$ cat config.mk
export PLATFORM = asap7
export DESIGN_NAME = wrt_arb_ctrl
export DESIGN_NICKNAME = d
export VERILOG_FILES = /design/src/rtl/wrt_arb_ctrl_pkg.sv /design/src/rtl/wrt_arb_ctrl_rr_arbiter.sv /design/src/rtl/wrt_arb_ctrl.sv
export SDC_FILE = /design/constraint.sdc
export NUM_CORES = 1
export LEC_CHECK = 0
export ABC_CLOCK_PERIOD_IN_PS = 280
export CELL_PAD_IN_SITES_DETAIL_PLACEMENT = 0
export CELL_PAD_IN_SITES_GLOBAL_PLACEMENT = 1
export CORE_MARGIN = 2
export CORE_UTILIZATION = 45
export CORNER = TC
export CTS_CLUSTER_DIAMETER = 40
export DETAILED_ROUTE_END_ITERATION = 12
export DONT_BUFFER_PORTS = 1
export GPL_TIMING_DRIVEN = 0
export PLACE_DENSITY_LB_ADDON = 0.1
export SKIP_LAST_GASP = 1
export SYNTH_ARGS = -nofsm -noshare
export SYNTH_HDL_FRONTEND = slang
export SYNTH_SLANG_ARGS = --single-unit
export TNS_END_PERCENT = 100
$ cat constraint.sdc
# times in ps, capacitances in fF
create_clock -name wrt_clk -period 280 [get_ports wrt_clk]
set_input_delay 56 -clock wrt_clk [delete_from_list [all_inputs] [get_ports wrt_clk]]
set_output_delay 56 -clock wrt_clk [all_outputs]
set_load 0.5 [all_outputs]
$ cat src/rtl/wrt_arb_ctrl_pkg.sv
// Shared async-FIFO definitions: default geometry and Gray/binary pointer conversions
// used by both the write- and read-domain controllers.
package wrt_arb_ctrl_pkg;

  localparam int unsigned DEF_ADDR_SIZE = 4;
  localparam int unsigned DEF_DATA_SIZE = 8;
  localparam int unsigned PTR_MAX_W     = 32;

  function automatic logic [PTR_MAX_W-1:0] bin2gray(input logic [PTR_MAX_W-1:0] b);
    return b ^ (b >> 1);
  endfunction

  function automatic logic [PTR_MAX_W-1:0] gray2bin(input logic [PTR_MAX_W-1:0] g);
    logic [PTR_MAX_W-1:0] b;
    b[PTR_MAX_W-1] = g[PTR_MAX_W-1];
    for (int i = PTR_MAX_W - 2; i >= 0; i--) begin
      b[i] = b[i+1] ^ g[i];
    end
    return b;
  endfunction

endpackage

$ cat src/rtl/wrt_arb_ctrl_rr_arbiter.sv
// Round-robin arbiter: combinational one-hot grant, priority rotates past the last
// requester that actually completed a transfer (advance=1).
module wrt_arb_ctrl_rr_arbiter #(
  parameter int unsigned NUM_REQ = 2
) (
  input  logic               clk,
  input  logic               rst_n,
  input  logic [NUM_REQ-1:0] req,
  input  logic               advance,
  output logic [NUM_REQ-1:0] gnt
);

  localparam int unsigned IDX_W = (NUM_REQ > 1) ? $clog2(NUM_REQ) : 1;

  logic [IDX_W-1:0] last_q, last_d;
  logic [IDX_W-1:0] gnt_idx;
  logic [IDX_W:0]   cand;
  logic             found;

  // Search starts one past the last winner and wraps around all requesters
  always_comb begin
    gnt     = '0;
    gnt_idx = last_q;
    found   = 1'b0;
    cand    = '0;
    for (int unsigned k = 1; k <= NUM_REQ; k++) begin
      cand = {1'b0, last_q} + (IDX_W+1)'(k);
      if (cand >= (IDX_W+1)'(NUM_REQ)) begin
        cand = cand - (IDX_W+1)'(NUM_REQ);
      end
      if (!found && req[cand[IDX_W-1:0]]) begin
        found                = 1'b1;
        gnt[cand[IDX_W-1:0]] = 1'b1;
        gnt_idx              = cand[IDX_W-1:0];
      end
    end
    last_d = advance ? gnt_idx : last_q;
  end

  // Reset to the highest index so requester 0 has first priority
  always_ff @(posedge clk or negedge rst_n) begin
    if (!rst_n) begin
      last_q <= IDX_W'(NUM_REQ - 1);
    end else begin
      last_q <= last_d;
    end
  end

endmodule

$ cat src/rtl/wrt_arb_ctrl.sv
// Async-FIFO write-domain controller: arbitrates requesters onto the write port, owns the
// binary/Gray write pointer and full flag. Optional almost-full flag under WRT_ALMOST_FULL_EN.
module wrt_arb_ctrl
  import wrt_arb_ctrl_pkg::*;
#(
  parameter int unsigned ADDR_SIZE = DEF_ADDR_SIZE,
  parameter int unsigned DATA_SIZE = DEF_DATA_SIZE,
  parameter int unsigned NUM_REQ   = 2,
  parameter int unsigned AF_LEVEL  = 2
) (
  input  logic                           wrt_clk,
  input  logic                           wrt_rst_n,
  input  logic [NUM_REQ-1:0]             req,
  input  logic [NUM_REQ*DATA_SIZE-1:0]   req_data,
  output logic [NUM_REQ-1:0]             gnt,
  input  logic [ADDR_SIZE:0]             sync_rd_ptr,
  output logic                           wrt_en,
  output logic [ADDR_SIZE-1:0]           wrt_addr,
  output logic [DATA_SIZE-1:0]           wrt_data,
  output logic [ADDR_SIZE:0]             wrt_ptr,
  output logic                           wrt_full
`ifdef WRT_ALMOST_FULL_EN
  ,
  output logic                           wrt_afull
`endif
);

  localparam int unsigned PTR_W = ADDR_SIZE + 1;
  localparam int unsigned DEPTH = 2 ** ADDR_SIZE;

  logic [NUM_REQ-1:0] arb_gnt;
  logic [PTR_W-1:0]   wbin_q, wbin_d;
  logic [PTR_W-1:0]   wrt_ptr_q, wrt_ptr_d;
  logic               full_q, full_d;
  logic [PTR_W-1:0]   full_cmp;

  wrt_arb_ctrl_rr_arbiter #(
    .NUM_REQ (NUM_REQ)
  ) u_rr_arbiter (
    .clk     (wrt_clk),
    .rst_n   (wrt_rst_n),
    .req     (req),
    .advance (wrt_en),
    .gnt     (arb_gnt)
  );

  // Grant is suppressed while full and while reset is held
  always_comb begin
    gnt      = (wrt_rst_n && !full_q) ? arb_gnt : '0;
    wrt_data = '0;
    for (int i = 0; i < int'(NUM_REQ); i++) begin
      if (gnt[i]) begin
        wrt_data = req_data[i*DATA_SIZE +: DATA_SIZE];
      end
    end
  end

  assign wrt_en   = |gnt;
  assign wrt_addr = wbin_q[ADDR_SIZE-1:0];
  assign wrt_ptr  = wrt_ptr_q;
  assign wrt_full = full_q;

  // Full compares the next Gray pointer with the read pointer, top two bits inverted
  always_comb begin
    wbin_d    = wrt_en ? (wbin_q + PTR_W'(1)) : wbin_q;
    wrt_ptr_d = PTR_W'(bin2gray(PTR_MAX_W'(wbin_d)));
    full_cmp  = {~sync_rd_ptr[ADDR_SIZE:ADDR_SIZE-1], sync_rd_ptr[ADDR_SIZE-2:0]};
    full_d    = (wrt_ptr_d == full_cmp);
  end

  always_ff @(posedge wrt_clk or negedge wrt_rst_n) begin
    if (!wrt_rst_n) begin
      wbin_q    <= '0;
      wrt_ptr_q <= '0;
      full_q    <= 1'b0;
    end else begin
      wbin_q    <= wbin_d;
      wrt_ptr_q <= wrt_ptr_d;
      full_q    <= full_d;
    end
  end

`ifdef WRT_ALMOST_FULL_EN
  logic [PTR_W-1:0] rbin;
  logic [PTR_W-1:0] used;
  logic [PTR_W-1:0] free_ent;
  logic             afull_q, afull_d;

  always_comb begin
    rbin     = PTR_W'(gray2bin(PTR_MAX_W'(sync_rd_ptr)));
    used     = wbin_d - rbin;
    free_ent = PTR_W'(DEPTH) - used;
    afull_d  = (free_ent <= PTR_W'(AF_LEVEL));
  end

  always_ff @(posedge wrt_clk or negedge wrt_rst_n) begin
    if (!wrt_rst_n) begin
      afull_q <= 1'b0;
    end else begin
      afull_q <= afull_d;
    end
  end

  assign wrt_afull = afull_q;
`endif

endmodule

# After elaboration in Yosys (flattened, before gate mapping)
# Index checks and enable logic that the tools add are counted.
dict set report totals {
  ff_bits 12
  output_inout_bits 21
  wordCells 47
}
dict set report op_classes {
  add_sub_neg 5
  n_lt_le_gt_ge 6
  n_eq_ne 1
  n_mux 19
  n_bitwise 3
  reduce_logical 9
}
# op count
set op_table {}
lappend op_table {{8-bit 2-to-1 mux} 2}
lappend op_table {{1-bit 2-to-1 mux} 11}
lappend op_table {{2-bit 2-to-1 mux} 3}
lappend op_table {{5-bit by 1-bit adder with 5-bit output, second input constant} 1}
lappend op_table {{5-bit == test} 1}
lappend op_table {{5-bit 2-to-1 mux} 1}
lappend op_table {{5-bit by 4-bit bitwise XOR with 5-bit output} 1}
lappend op_table {{2-bit greater-or-equal comparator, second input constant} 2}
lappend op_table {{1-bit logical AND} 4}
lappend op_table {{1-bit by 2-bit less-than comparator with 1-bit output, second input constant} 2}
lappend op_table {{1-bit by 1-bit adder with 2-bit output, second input constant} 1}
lappend op_table {{1-bit by 2-bit adder with 2-bit output, second input constant} 1}
lappend op_table {{1-bit demux with 1-bit select} 2}
lappend op_table {{1-bit greater-or-equal comparator, second input constant} 2}
lappend op_table {{1-bit logical NOT} 2}
lappend op_table {{2-bit NOT} 1}
lappend op_table {{2-bit bitwise OR} 1}
lappend op_table {{2-bit AND reduction} 1}
lappend op_table {{2-bit nonzero test} 1}
lappend op_table {{2-bit OR reduction} 1}
lappend op_table {{1-bit subtractor, second input constant} 2}

# Longest topological paths before layout
# Gate-level depths: netlist of run 1.
dict set report depth {
  ltp_word 15
  mapped_depth 6
  depth_no_buf 5
}

# Modules after synthesis
# Synthesis of run 1 repeated with hierarchy kept, for this count alone.
dict set report unflattened {
  hier_cells 88
  hier_area_um2 12.480
}
# mod instances cells_each area_per_inst_um2 seq_area_each_um2
set by_module_without_submodules {}
lappend by_module_without_submodules {wrt_arb_ctrl 1 80 11.504 3.791}
lappend by_module_without_submodules {wrt_arb_ctrl_rr_arbiter 1 8 0.977 0.379}

# Least setup slack after synthesis of run 1
# No wires, ideal clock.
dict set report synth_path {
  kind {reg-to-reg}
  start {register full_q (netlist: wrt_full)}
  end {register full_q (netlist: wrt_full)}
  arrival_ps 244.2
  required_ps 260.3
  path_slack_ps 16.1
  stages_incl_launch_ff 7
  period_less_slack_ps 263.9
  cell_sequence {DFFASRHQNx1 > OA211x2 > BUFx6f > AO21x1 > XNOR2x2 > AND3x1 > AND3x2}
}
dict set report synth_via {
  elab_chain_len 7
}
# element line_no
set synth_rtl {}
lappend synth_rtl {{start, declared} wrt_arb_ctrl.sv:34} ;# logic full_q, full_d;
lappend synth_rtl {{start signal, assigned} wrt_arb_ctrl.sv:79} ;# full_q <= full_d;
lappend synth_rtl {{1-bit logical NOT} wrt_arb_ctrl.sv:49} ;# gnt = (wrt_rst_n && !full_q) ? arb_gnt : '0;
lappend synth_rtl {{1-bit logical AND} wrt_arb_ctrl.sv:49}
lappend synth_rtl {{2-bit 2-to-1 mux} wrt_arb_ctrl.sv:49}
lappend synth_rtl {{2-bit OR reduction} wrt_arb_ctrl.sv:58} ;# assign wrt_en = |gnt;
lappend synth_rtl {{named net wrt_en} wrt_arb_ctrl.sv:17} ;# output logic wrt_en,
lappend synth_rtl {{5-bit 2-to-1 mux} wrt_arb_ctrl.sv:65} ;# wbin_d = wrt_en ? (wbin_q + PTR_W'(1)) : wbin_q;
lappend synth_rtl {{5-bit by 4-bit bitwise XOR with 5-bit output} wrt_arb_ctrl_pkg.sv:10} ;# return b ^ (b >> 1);
lappend synth_rtl {{5-bit == test} wrt_arb_ctrl.sv:68} ;# full_d = (wrt_ptr_d == full_cmp);
lappend synth_rtl {{named net full_d} wrt_arb_ctrl.sv:34}
# The timed path passes the listed nets, and every way through them passes these cells.
# A chain may end at the register's enable or synchronous reset.

# Final worst setup path of run 1
# Ends and elaborated chain as after synthesis.

==> results.md, run 1 <==
- Outcome: finished, final reports clean
- Initial Utilization: 0.4911
- Area post-placement: 12.26 sq um
- Pre-Repair DR Iteration Count: 2
- H-tree Lvls: 1
- Sequential-to-total area share from yosys stat: 0.3849
- Post-Place Cells: 118
- Sequential power share: 0.358
- Clock Tree Buf Depth: 2
- Fin cells: 123
- Share of cells above drive strength 1: 0.3820
- Total grt overflow: 0
- Skew-Pair Late Insertion Delay: 40 ps
- Slowest CP cell: DFFASRHQNx1
- Commonest non-fill, non-tap cells in the layout: XNOR2x2, DFFASRHQNx1, TIEHIx1
- Area grow syn2layout: 16.69%
- Critical path class: flop to flop
- Syn Inst Count: 74
- VDD IR max: 6258 uV
- Core area: 22.06 sq um
- Switch share: 0.3464
- Critical Path Source Type: flop
- TNS Setup: 0 ps
- Final Hold Viols: 0
- First-pass GRT wire length: 372 um
- DRC errors left: 0
- FMAX: 3647 MHz
- Multi-input logic area: 5.832 sq um
- Adder-cell share of the synthesized area: 0
- Flops & latches, synth: 11
- DP HPWL: 210.1 um
- Post-Syn Area: 10.83 sq um
- Rows: 17
- Post-synthesis simple-gate area fraction: 0.1400
- RSZ-0062 raised after global routing: yes
- Synthesized area per cell: 0.1464 sq um
- XOR/XNOR Fraction of Synth Area: 0.2086
- Compound-cell area share of the yosys netlist: 0.1898
- Final Instance Area: 12.64 sq um
- Ant diodes: 0
- Worst Skew: 2.246 ps
- Crit-path max FO: 8
- Worst Hold Class: input port to asynchronous set/reset pin
- Total Power: 295.0 uW
- Num CTS Buffers: 3
- Largest net degree at the start of global routing: 12
- Routed wire length: 241 um
- Filler cell count: 134
- DRT antenna net count: 0
- Most common cell after layout, fill and taps aside: XNOR2x2
- Via/cell ratio: 5.829
- Clk sinks: 11
- Slew margin rel.: 0.8197
- Routed vias: 717
- CTS tree: built
- Clk pwr share: 0.100
- Die area: 79.32 sq um
- Arrival time of the worst setup path: 299 ps
- Total Routing Usage GR: 0.03734
- Critical path required time: 305 ps
- GPL Wtd Cong: 0.4935
- Pint: 192.8 uW
- Tmin final: 274.2 ps
- Num ports: 46
- Via count of the first global-routing pass: 709
- Clock transition at path regs: 20 ps
- Main combinational cell family by area after synthesis: XOR/XNOR gates
- Post-layout net count: 115
- Setup violations, final: 0
- Leakage: 7.440 nW
- 1st-iter DRT viols: 26
- Root Driver: BUFx2
- NetSw: 102.2 uW
- Max-cap violations: 0
- Fin crit share: 0.9792
- Final core utilization: 0.5730
- PortBufs: 0
- Synth warn: 1
- Max-slew violation count: 0
- WL per Instance: 1.959 um
- Reg area: 4.170 sq um
- Logic pwr share: 0.542
- Actual slew at the worst max-slew pin: 57.68 ps
- PwrDens: 23340 nW/um^2
- Synth cell types: 25
- Max incr delay on CP: 75 ps
- Chip Width: 8.906 um
- CP Cell Sequence: OA211x2, BUFx6f, AO21x1, XNOR2x2, AND3x1, AND3x2
- Worst Setup End Kind: flop
- Die Span Y: 8.906 um
==> power groups by stage <==
stage | clock [mW] | combinational, mW | sequential (mW)
floorplan | 0 | 0.149 | 0.105
global placement | 0 | 0.160 | 0.107
detailed placement | 0 | 0.162 | 0.107
CTS | 0.0303 | 0.163 | 0.106
global route | 0.0316 | 0.170 | 0.108
finish | 0.0296 | 0.160 | 0.105
==> final timing paths <==
check	slack (ps)	depth (start not counted)	startpoint	end
worst max-delay path	6	6	wrt_full	wrt_full
worst min-delay path	12	1	wrt_rst_n	wbin_q[0]
worst max register to register	6	6	wrt_full	wrt_full
worst min register to register	60	1	u_rr_arbiter.last_q	u_rr_arbiter.last_q
max in group asynchronous	231	1	wrt_rst_n	u_rr_arbiter.last_q
min in group wrt_clk	20	2	wrt_rst_n	u_rr_arbiter.last_q
==> final cells by class <==
class                   count  area share
multi-input cells          48      0.4614
flip-flops and latches     11      0.3299
well taps                  34     0.07843
inverters                  11     0.03922
tie cells                  11     0.03806
plain buffers               3     0.02422
clock buffers               4     0.02307
repair buffers              1    0.005767
==> registers in the layout (all words and copies together), names as in the netlist <==
register and count:
u_rr_arbiter.last_q 1, wbin_q 5, wrt_full 1, wrt_ptr 4
==> per-layer routing <==
layer,track usage,vias up,wire [um]
M4,0.03618,19,53
M3,0.06334,68,95
M2,0.06767,362,71
M1,-,268,-
M7,0,-,0
M5,0.01936,0,21
M6,0,0,0
==> synth_stat cells <==
| cell type | number | area [sq um] |
|---|---|---|
| AO21x2 | 1 | 0.1021 |
| AND3x2 | 1 | 0.1021 |
| OR3x1 | 1 | 0.08748 |
| DFFASRHQNx1 | 11 | 4.170 |
| INVx1 | 10 | 0.4374 |
| XOR2x2 | 1 | 0.1604 |
| AND3x1 | 3 | 0.2624 |
| AND4x1 | 1 | 0.1021 |
| AO32x1 | 8 | 0.9331 |
| AO21x1 | 1 | 0.08748 |
| BUFx6f | 1 | 0.1458 |
| OAI22x1 | 1 | 0.1458 |
| INVx2 | 1 | 0.05832 |
| NAND2x1 | 4 | 0.3499 |
| OR2x2 | 2 | 0.1750 |
| TIEHIx1 | 1 | 0.04374 |
| OAI21x1 | 1 | 0.1166 |
| XNOR2x2 | 12 | 1.925 |
| AO31x2 | 1 | 0.2333 |
| AND2x2 | 3 | 0.2624 |
| BUFx2 | 2 | 0.1458 |
| OA21x2 | 2 | 0.2041 |
| OA211x2 | 2 | 0.2333 |
| NOR2x1 | 2 | 0.1750 |
| XOR2x1 | 1 | 0.1750 |
==> stage by stage <==
stage	hold slack, ps	worst slack, ps
floorplan	29.33	16.07
global placement	31.60	4.668
detailed placement	31.23	3.526
CTS	13.32	0.6912
global route	12.66	-1.808
finish	12.43	5.828
==> cells by family after synthesis <==
logic type	count (synthesis)
AO/OA/AOI/OAI	17
XOR/XNOR	14
buffers and inverters	14
flip-flops	11
other	1
AND/OR/NAND/NOR	17
==> worst max-delay path: cells and delay by family (launching register included) <==
family,cells,cell delay (ps)
AOI/OAI and AO/OA,2,77
DFF,1,75
and+or+nand+nor,2,52
xor gates and xnor gates,1,32
buffers and inverters,1,22
==> timing repair <==
action | CTS | global route
gates resized for setup | 0 | 1
setup buffers | 0 | 0
hold buffers | 1 | 0
setup endpoints to repair | 0 | 9
hold endpoints to repair | 11 | 0
(Power assumes the default switching activity.)
==> inputs of run 2 (changes only) <==
--- a/config.mk
+++ b/config.mk
@@ -9,7 +9,7 @@
 export CELL_PAD_IN_SITES_DETAIL_PLACEMENT = 0
 export CELL_PAD_IN_SITES_GLOBAL_PLACEMENT = 1
 export CORE_MARGIN = 2
-export CORE_UTILIZATION = 45
+export CORE_UTILIZATION = 46
 export CORNER = TC
 export CTS_CLUSTER_DIAMETER = 40
 export DETAILED_ROUTE_END_ITERATION = 12
@@ -19,5 +19,7 @@
 export SKIP_LAST_GASP = 1
 export SYNTH_ARGS = -nofsm -noshare
 export SYNTH_HDL_FRONTEND = slang
+export SYNTH_HIERARCHICAL = 1
+export SYNTH_MINIMUM_KEEP_SIZE = 0
 export SYNTH_SLANG_ARGS = --single-unit
 export TNS_END_PERCENT = 100
==> results.md, run 2 <==
- Outcome: finished with violations
- Failing checks: setup timing
- Flops & latches, synth: 11
- Area post-placement: 13.92 sq um
- Slowest CP cell: DFFASRHQNx1
- Final Instance Area: 14.57 sq um
- PortBufs: 0
- Setup violations, final: 1
- RR Startpoint: u_rr_arbiter/last_q
- Top post-synthesis cells by area: DFFASRHQNx1, XNOR2x2, AO32x1
- Final Hold Viols: 0
- Async SR Flop Fraction: 1.000
- Worst path buffer plus inverter count: 1
- Synthesized area per cell: 0.1418 sq um
- Count leader, synth: DFFASRHQNx1
- Crit-path max FO: 2
- Max-cap violations: 0
- Critical path class: flop to flop
- CTS tree: built
- Ant diodes: 0
- Rows: 18
- Slew margin rel.: 0.7949
- Actual slew at the worst max-slew pin: 65.63 ps
- Flop2flop setup slack: -7 ps
- Routed wire length: 285 um
- Share of cells above drive strength 1: 0.3810
- H-tree Lvls: 1
- Largest register FFs: 5
- Core area: 24.93 sq um
- Routing usage on M2: 0.07834
- Die area: 84.79 sq um
- Critical Path Start: u_rr_arbiter/last_q
- Crit-path leading delay family: simple AND/OR/NAND/NOR gates
- Syn Inst Count: 88
- PwrDens: 22910 nW/um^2
- Clock Tree Buf Depth: 2
- WL M2: 97 um
- Commonest non-fill, non-tap cells in the layout: DFFASRHQNx1, TIEHIx1, XNOR2x2
- First-pass GRT wire length: 434 um
- Critical path required time: 304 ps
- Critical Path Source Type: flop
- Via/cell ratio: 6.028
- Max incr delay on CP: 62 ps
- DR WL M3: 104 um
- WL per Instance: 2.021 um
- Total grt overflow: 0
- Root Driver: BUFx2
- M4 Usage GRT: 0.03329
- DP HPWL: 239.7 um
- Skew-Pair Late Insertion Delay: 40 ps
- GR peak layer: M2
- Worst Skew: 2.790 ps
- Sequential-to-total area share from yosys stat: 0.3341
- Ys flop type: DFFASRHQNx1
- Total Routing Usage GR: 0.04085
- GPL Wtd Cong: 0.4941
- Post-layout net count: 131
- Area grow syn2layout: 16.71%
- Via count of the first global-routing pass: 770
- Largest net degree at the start of global routing: 13
- Largest reg by FF count: wbin_q
- Fin crit share: 1.026
- 1st-iter DRT viols: 34
- Chip Width: 9.208 um
- Clock transition at path regs: 20 ps
- Hold slack: 12.87 ps
- DRC errors left: 0
- Synth cell types: 30
- Routed vias: 850
- Worst Hold Class: input port to asynchronous set/reset pin
- Filler cell count: 150
- Leakage: 9.351 nW
- Post-Syn Area: 12.48 sq um
- Tmin final: 287.2 ps
- Num ports: 46
- RSZ-0062 raised after global routing: yes
- Share of the synthesized area in the top cell type: 0.3341
- Arrival time of the worst setup path: 311 ps
- Die Span Y: 9.208 um
- Worst Setup End Kind: flop
- Pre-Repair DR Iteration Count: 2
- VDD IR max: 6212 uV
- CP Cell Sequence: BUFx3, AOI21x1, OA211x2, AND4x2, XNOR2x2, XOR2x1, AND5x2
- Initial Utilization: 0.5006
- Clk sinks: 11
- DRT antenna net count: 0
- Max-slew violation count: 0
- Synth warn: 33
- Leading area contributor after synthesis: DFFASRHQNx1
- Top cells by count, synth: DFFASRHQNx1, XNOR2x2, INVx1
- M4 wire len: 51 um
- Num CTS Buffers: 3
- FMAX: 3482 MHz
- Post-route setup slack: -7.201 ps
- M3 usage: 0.06080
## run 2: cell types whose count changed after synthesis, sizes merged, moves of 2 or more
cell   change
OR3        +3
AOI21      +2
INV        +2
OA21       +2
AO21       +3
## run 2: path summary, 6_finish.rpt
kind / depth (start not counted) / to
hold / removal: 1 / wbin_q[2]
setup reg to reg: 7 / wrt_full
setup / recovery: 7 / wrt_full
min in group wrt_clk: 2 / u_rr_arbiter/last_q
max in group asynchronous: 1 / u_rr_arbiter/last_q
hold reg to reg: 1 / wbin_q[4]
## run 2: repair_timing
item | CTS | global route
hold endpoints to repair | 11 | 0
gates resized for setup | 0 | 1
setup endpoints to repair | 9 | 9
hold buffers | 1 | 0
pin swaps | 3 | 0
setup buffers | 3 | 0
## run 2: power by group
group	total (mW)	internal (mW)	switching (mW)
clock network	0.0292	0.0145	0.0147
registers	0.101	0.0810	0.0200
logic	0.203	0.111	0.0925
total	0.334	0.206	0.127
## run 2: logic make-up after synthesis
kind of cell / Yosys count / share of synthesized area
other: 2 / 0.007009
AOI/OAI and AO/OA: 22 / 0.1939
and+or+nand+nor: 23 / 0.1963
DFF: 11 / 0.3341
xor gates and xnor gates: 13 / 0.1706
buffers and inverters: 17 / 0.09813
## run 2: layout make-up
cell class	count	area, sq um	area share
Buffer	4	0.5686	0.03904
Clock buffer	4	0.2916	0.02002
Inverter	13	0.6707	0.04605
Sequential cell	11	4.170	0.2863
Tap cell	36	1.050	0.07207
Tie cell	11	0.4811	0.03303
Timing Repair Buffer	4	0.3353	0.02302
Multi-Input combinational cell	58	6.998	0.4805
## run 2: metrics by stage
stage	setup slack [ps]	power [mW]	std cells	setup TNS, ps	utilization
floorplan	-10.46	0.2790	97	-10.46	-
global route	-11.24	0.3482	141	-11.24	0.5842
finish	-7.201	0.3337	141	-7.201	0.5842
global placement	-20.86	0.2961	133	-20.86	0.5585
detailed placement	-22.38	0.2974	133	-22.38	0.5585
CTS	-5.618	0.3362	141	-5.618	0.5836
## run 2: metal layers
layer / part of all wire / vias up
M1: - / 321
M2: 0.34 / 416
M3: 0.36 / 93
M4: 0.18 / 20
M5: 0.11 / 0
M6: 0 / 0
M7: 0 / -
## run 2: worst register-to-register path, delay by kind of cell, from the launching register on
kind            cells  stage delay [ps]
compound gates      2               48
xor+xnor            2               55
buf+inv             1               25
flops               1               62
simple gates        2               82
==> inputs of run 3 (changes only) <==
--- a/config.mk
+++ b/config.mk
@@ -5,11 +5,12 @@
 export SDC_FILE = /design/constraint.sdc
 export NUM_CORES = 1
 export LEC_CHECK = 0
-export ABC_CLOCK_PERIOD_IN_PS = 280
+export ABC_CLOCK_PERIOD_IN_PS = 250
 export CELL_PAD_IN_SITES_DETAIL_PLACEMENT = 0
 export CELL_PAD_IN_SITES_GLOBAL_PLACEMENT = 1
+export CORE_ASPECT_RATIO = 1.2
 export CORE_MARGIN = 2
-export CORE_UTILIZATION = 46
+export CORE_UTILIZATION = 42
 export CORNER = TC
 export CTS_CLUSTER_DIAMETER = 40
 export DETAILED_ROUTE_END_ITERATION = 12
==> constraint.sdc (replaced) <==
# times in ps, capacitances in fF
create_clock -name wrt_clk -period 250 [get_ports wrt_clk]
set_input_delay 50 -clock wrt_clk [delete_from_list [all_inputs] [get_ports wrt_clk]]
set_output_delay 50 -clock wrt_clk [all_outputs]
set_load 0.5 [all_outputs]
==> results.md, run 3 (same netlist as run 2, synthesis figures left out) <==
- Outcome: finished with violations
- Failing checks: setup timing
- Area post-placement: 14.10 sq um
- Largest register FFs: 5
- Initial Utilization: 0.4479
- Share of cells above drive strength 1: 0.4196
- DRC errors left: 0
- DP HPWL: 243.7 um
- Area grow syn2layout: 23.14%
- RSZ-0062 raised after global routing: yes
- Final core utilization: 0.5515
- Setup violations, final: 13
- WL per Instance: 1.857 um
- TNS Setup: -295.5 ps
- PwrDens: 25170 nW/um^2
- Final Instance Area: 15.37 sq um
- Final Hold Viols: 0
- FMAX: 3498 MHz
- Max-slew violation count: 0
- Die area: 89.50 sq um
- Num ports: 46
- VDD IR max: 7302 uV
- Via/cell ratio: 5.721
- Post-route setup slack: -35.85 ps
- Chip Width: 8.976 um
- Critical Path Source Type: flop
- Filler cell count: 170
- Crit-path max FO: 6
- Total grt overflow: 0
- Skew-Pair Late Insertion Delay: 39 ps
- DRT antenna net count: 0
- First-pass GRT wire length: 436 um
- Leakage: 10.37 nW
- PortBufs: 0
- Routed wire length: 286 um
- Actual slew at the worst max-slew pin: 64.63 ps
- Worst Setup End Kind: flop
- Max-cap violations: 0
- GPL Wtd Cong: 0.5045
- Via count of the first global-routing pass: 872
- Hold slack: 6.923 ps
- Arrival time of the worst setup path: 308 ps
- Pre-Repair DR Iteration Count: 3
- Num CTS Buffers: 3
- Clock Tree Buf Depth: 2
- Critical path required time: 272 ps
- Worst Hold Class: input port to asynchronous set/reset pin
- Worst Skew: 2.389 ps
- Rows: 21
- Fin crit share: 1.143
- Post-layout net count: 138
- H-tree Lvls: 1
- Die Span Y: 9.971 um
- Tmin final: 285.8 ps
- Critical path class: flop to flop
- Largest net degree at the start of global routing: 12
- Clock transition at path regs: 20 ps
- Commonest non-fill, non-tap cells in the layout: DFFASRHQNx1, TIEHIx1, BUFx3, XNOR2x2, INVx1
- Core area: 27.86 sq um
- Ant diodes: 0
- Slew margin rel.: 0.7980
- Largest reg by FF count: wbin_q
- Routed vias: 881
- CTS tree: built
- Root Driver: BUFx2
- Clk sinks: 11
- 1st-iter DRT viols: 8
- Total Routing Usage GR: 0.03817
[run 3: changes by cell type in the layout (fill, tap and decap cells not counted), sizes merged]
cell / change
BUF: +7
[run 3: where the power goes]
group          leakage, nW  total [mW]  switching, mW  internal (mW)
Combinational         8.15       0.240          0.105          0.135
Clock                0.273      0.0327         0.0165         0.0162
Sequential            1.96       0.114         0.0235         0.0908
[run 3: cell type report]
class	count	area, sq um	share of cell area
plain buffers	4	0.5686	0.03700
flip-flops and latches	11	4.170	0.2713
clock buffers	4	0.2916	0.01898
tie cells	11	0.4811	0.03131
repair buffers	11	0.9623	0.06262
well taps	42	1.225	0.07970
inverters	13	0.6707	0.04364
multi-input cells	58	6.998	0.4554
[run 3: per-stage QoR]
step	total power [mW]	std cells	setup WS, ps
global route	0.4045	154	-44.33
global placement	0.3317	139	-51.06
floorplan	0.3124	97	-40.46
detailed placement	0.3339	139	-50.74
CTS	0.3876	151	-39.98
finish	0.3868	154	-35.85
[run 3: per-layer routing]
| metal | routed length (um) | global-route usage |
|---|---|---|
| M2 | 85 | 0.06748 |
| M3 | 118 | 0.06783 |
| M4 | 43 | 0.02318 |
| M5 | 38 | 0.03164 |
| M6 | 0 | 0 |
| M7 | 0 | 0 |
[run 3: worst paths after layout]
check / slack (ps) / cells after the start / from / end
setup / recovery: -36 / 7 / u_rr_arbiter/last_q / wrt_full
min in group wrt_clk: 23 / 2 / req[0] / u_rr_arbiter/last_q
hold reg to reg: 88 / 1 / wbin_q[4] / wbin_q[4]
setup reg to reg: -36 / 7 / u_rr_arbiter/last_q / wrt_full
hold / removal: 7 / 1 / wrt_rst_n / wbin_q[4]
max in group asynchronous: 207 / 1 / wrt_rst_n / u_rr_arbiter/last_q
[run 3: timing repair]
action | CTS | global route
pin swaps | 6 | 14
resized for setup | 2 | 0
hold endpoints to repair | 11 | 0
endpoints found under the setup margin | 12 | 15
setup buffers | 5 | 3
cloned | 2 | 0
hold buffers | 1 | 0
[run 3: critical path: stages, from the launching register on]
cell,delay [ps]
DFFASRHQNx1,70
OA21x2,31
OA211x2,39
BUFx12f,23
NAND2x1,15
AND2x2,22
OA222x2,34
AND5x2,31
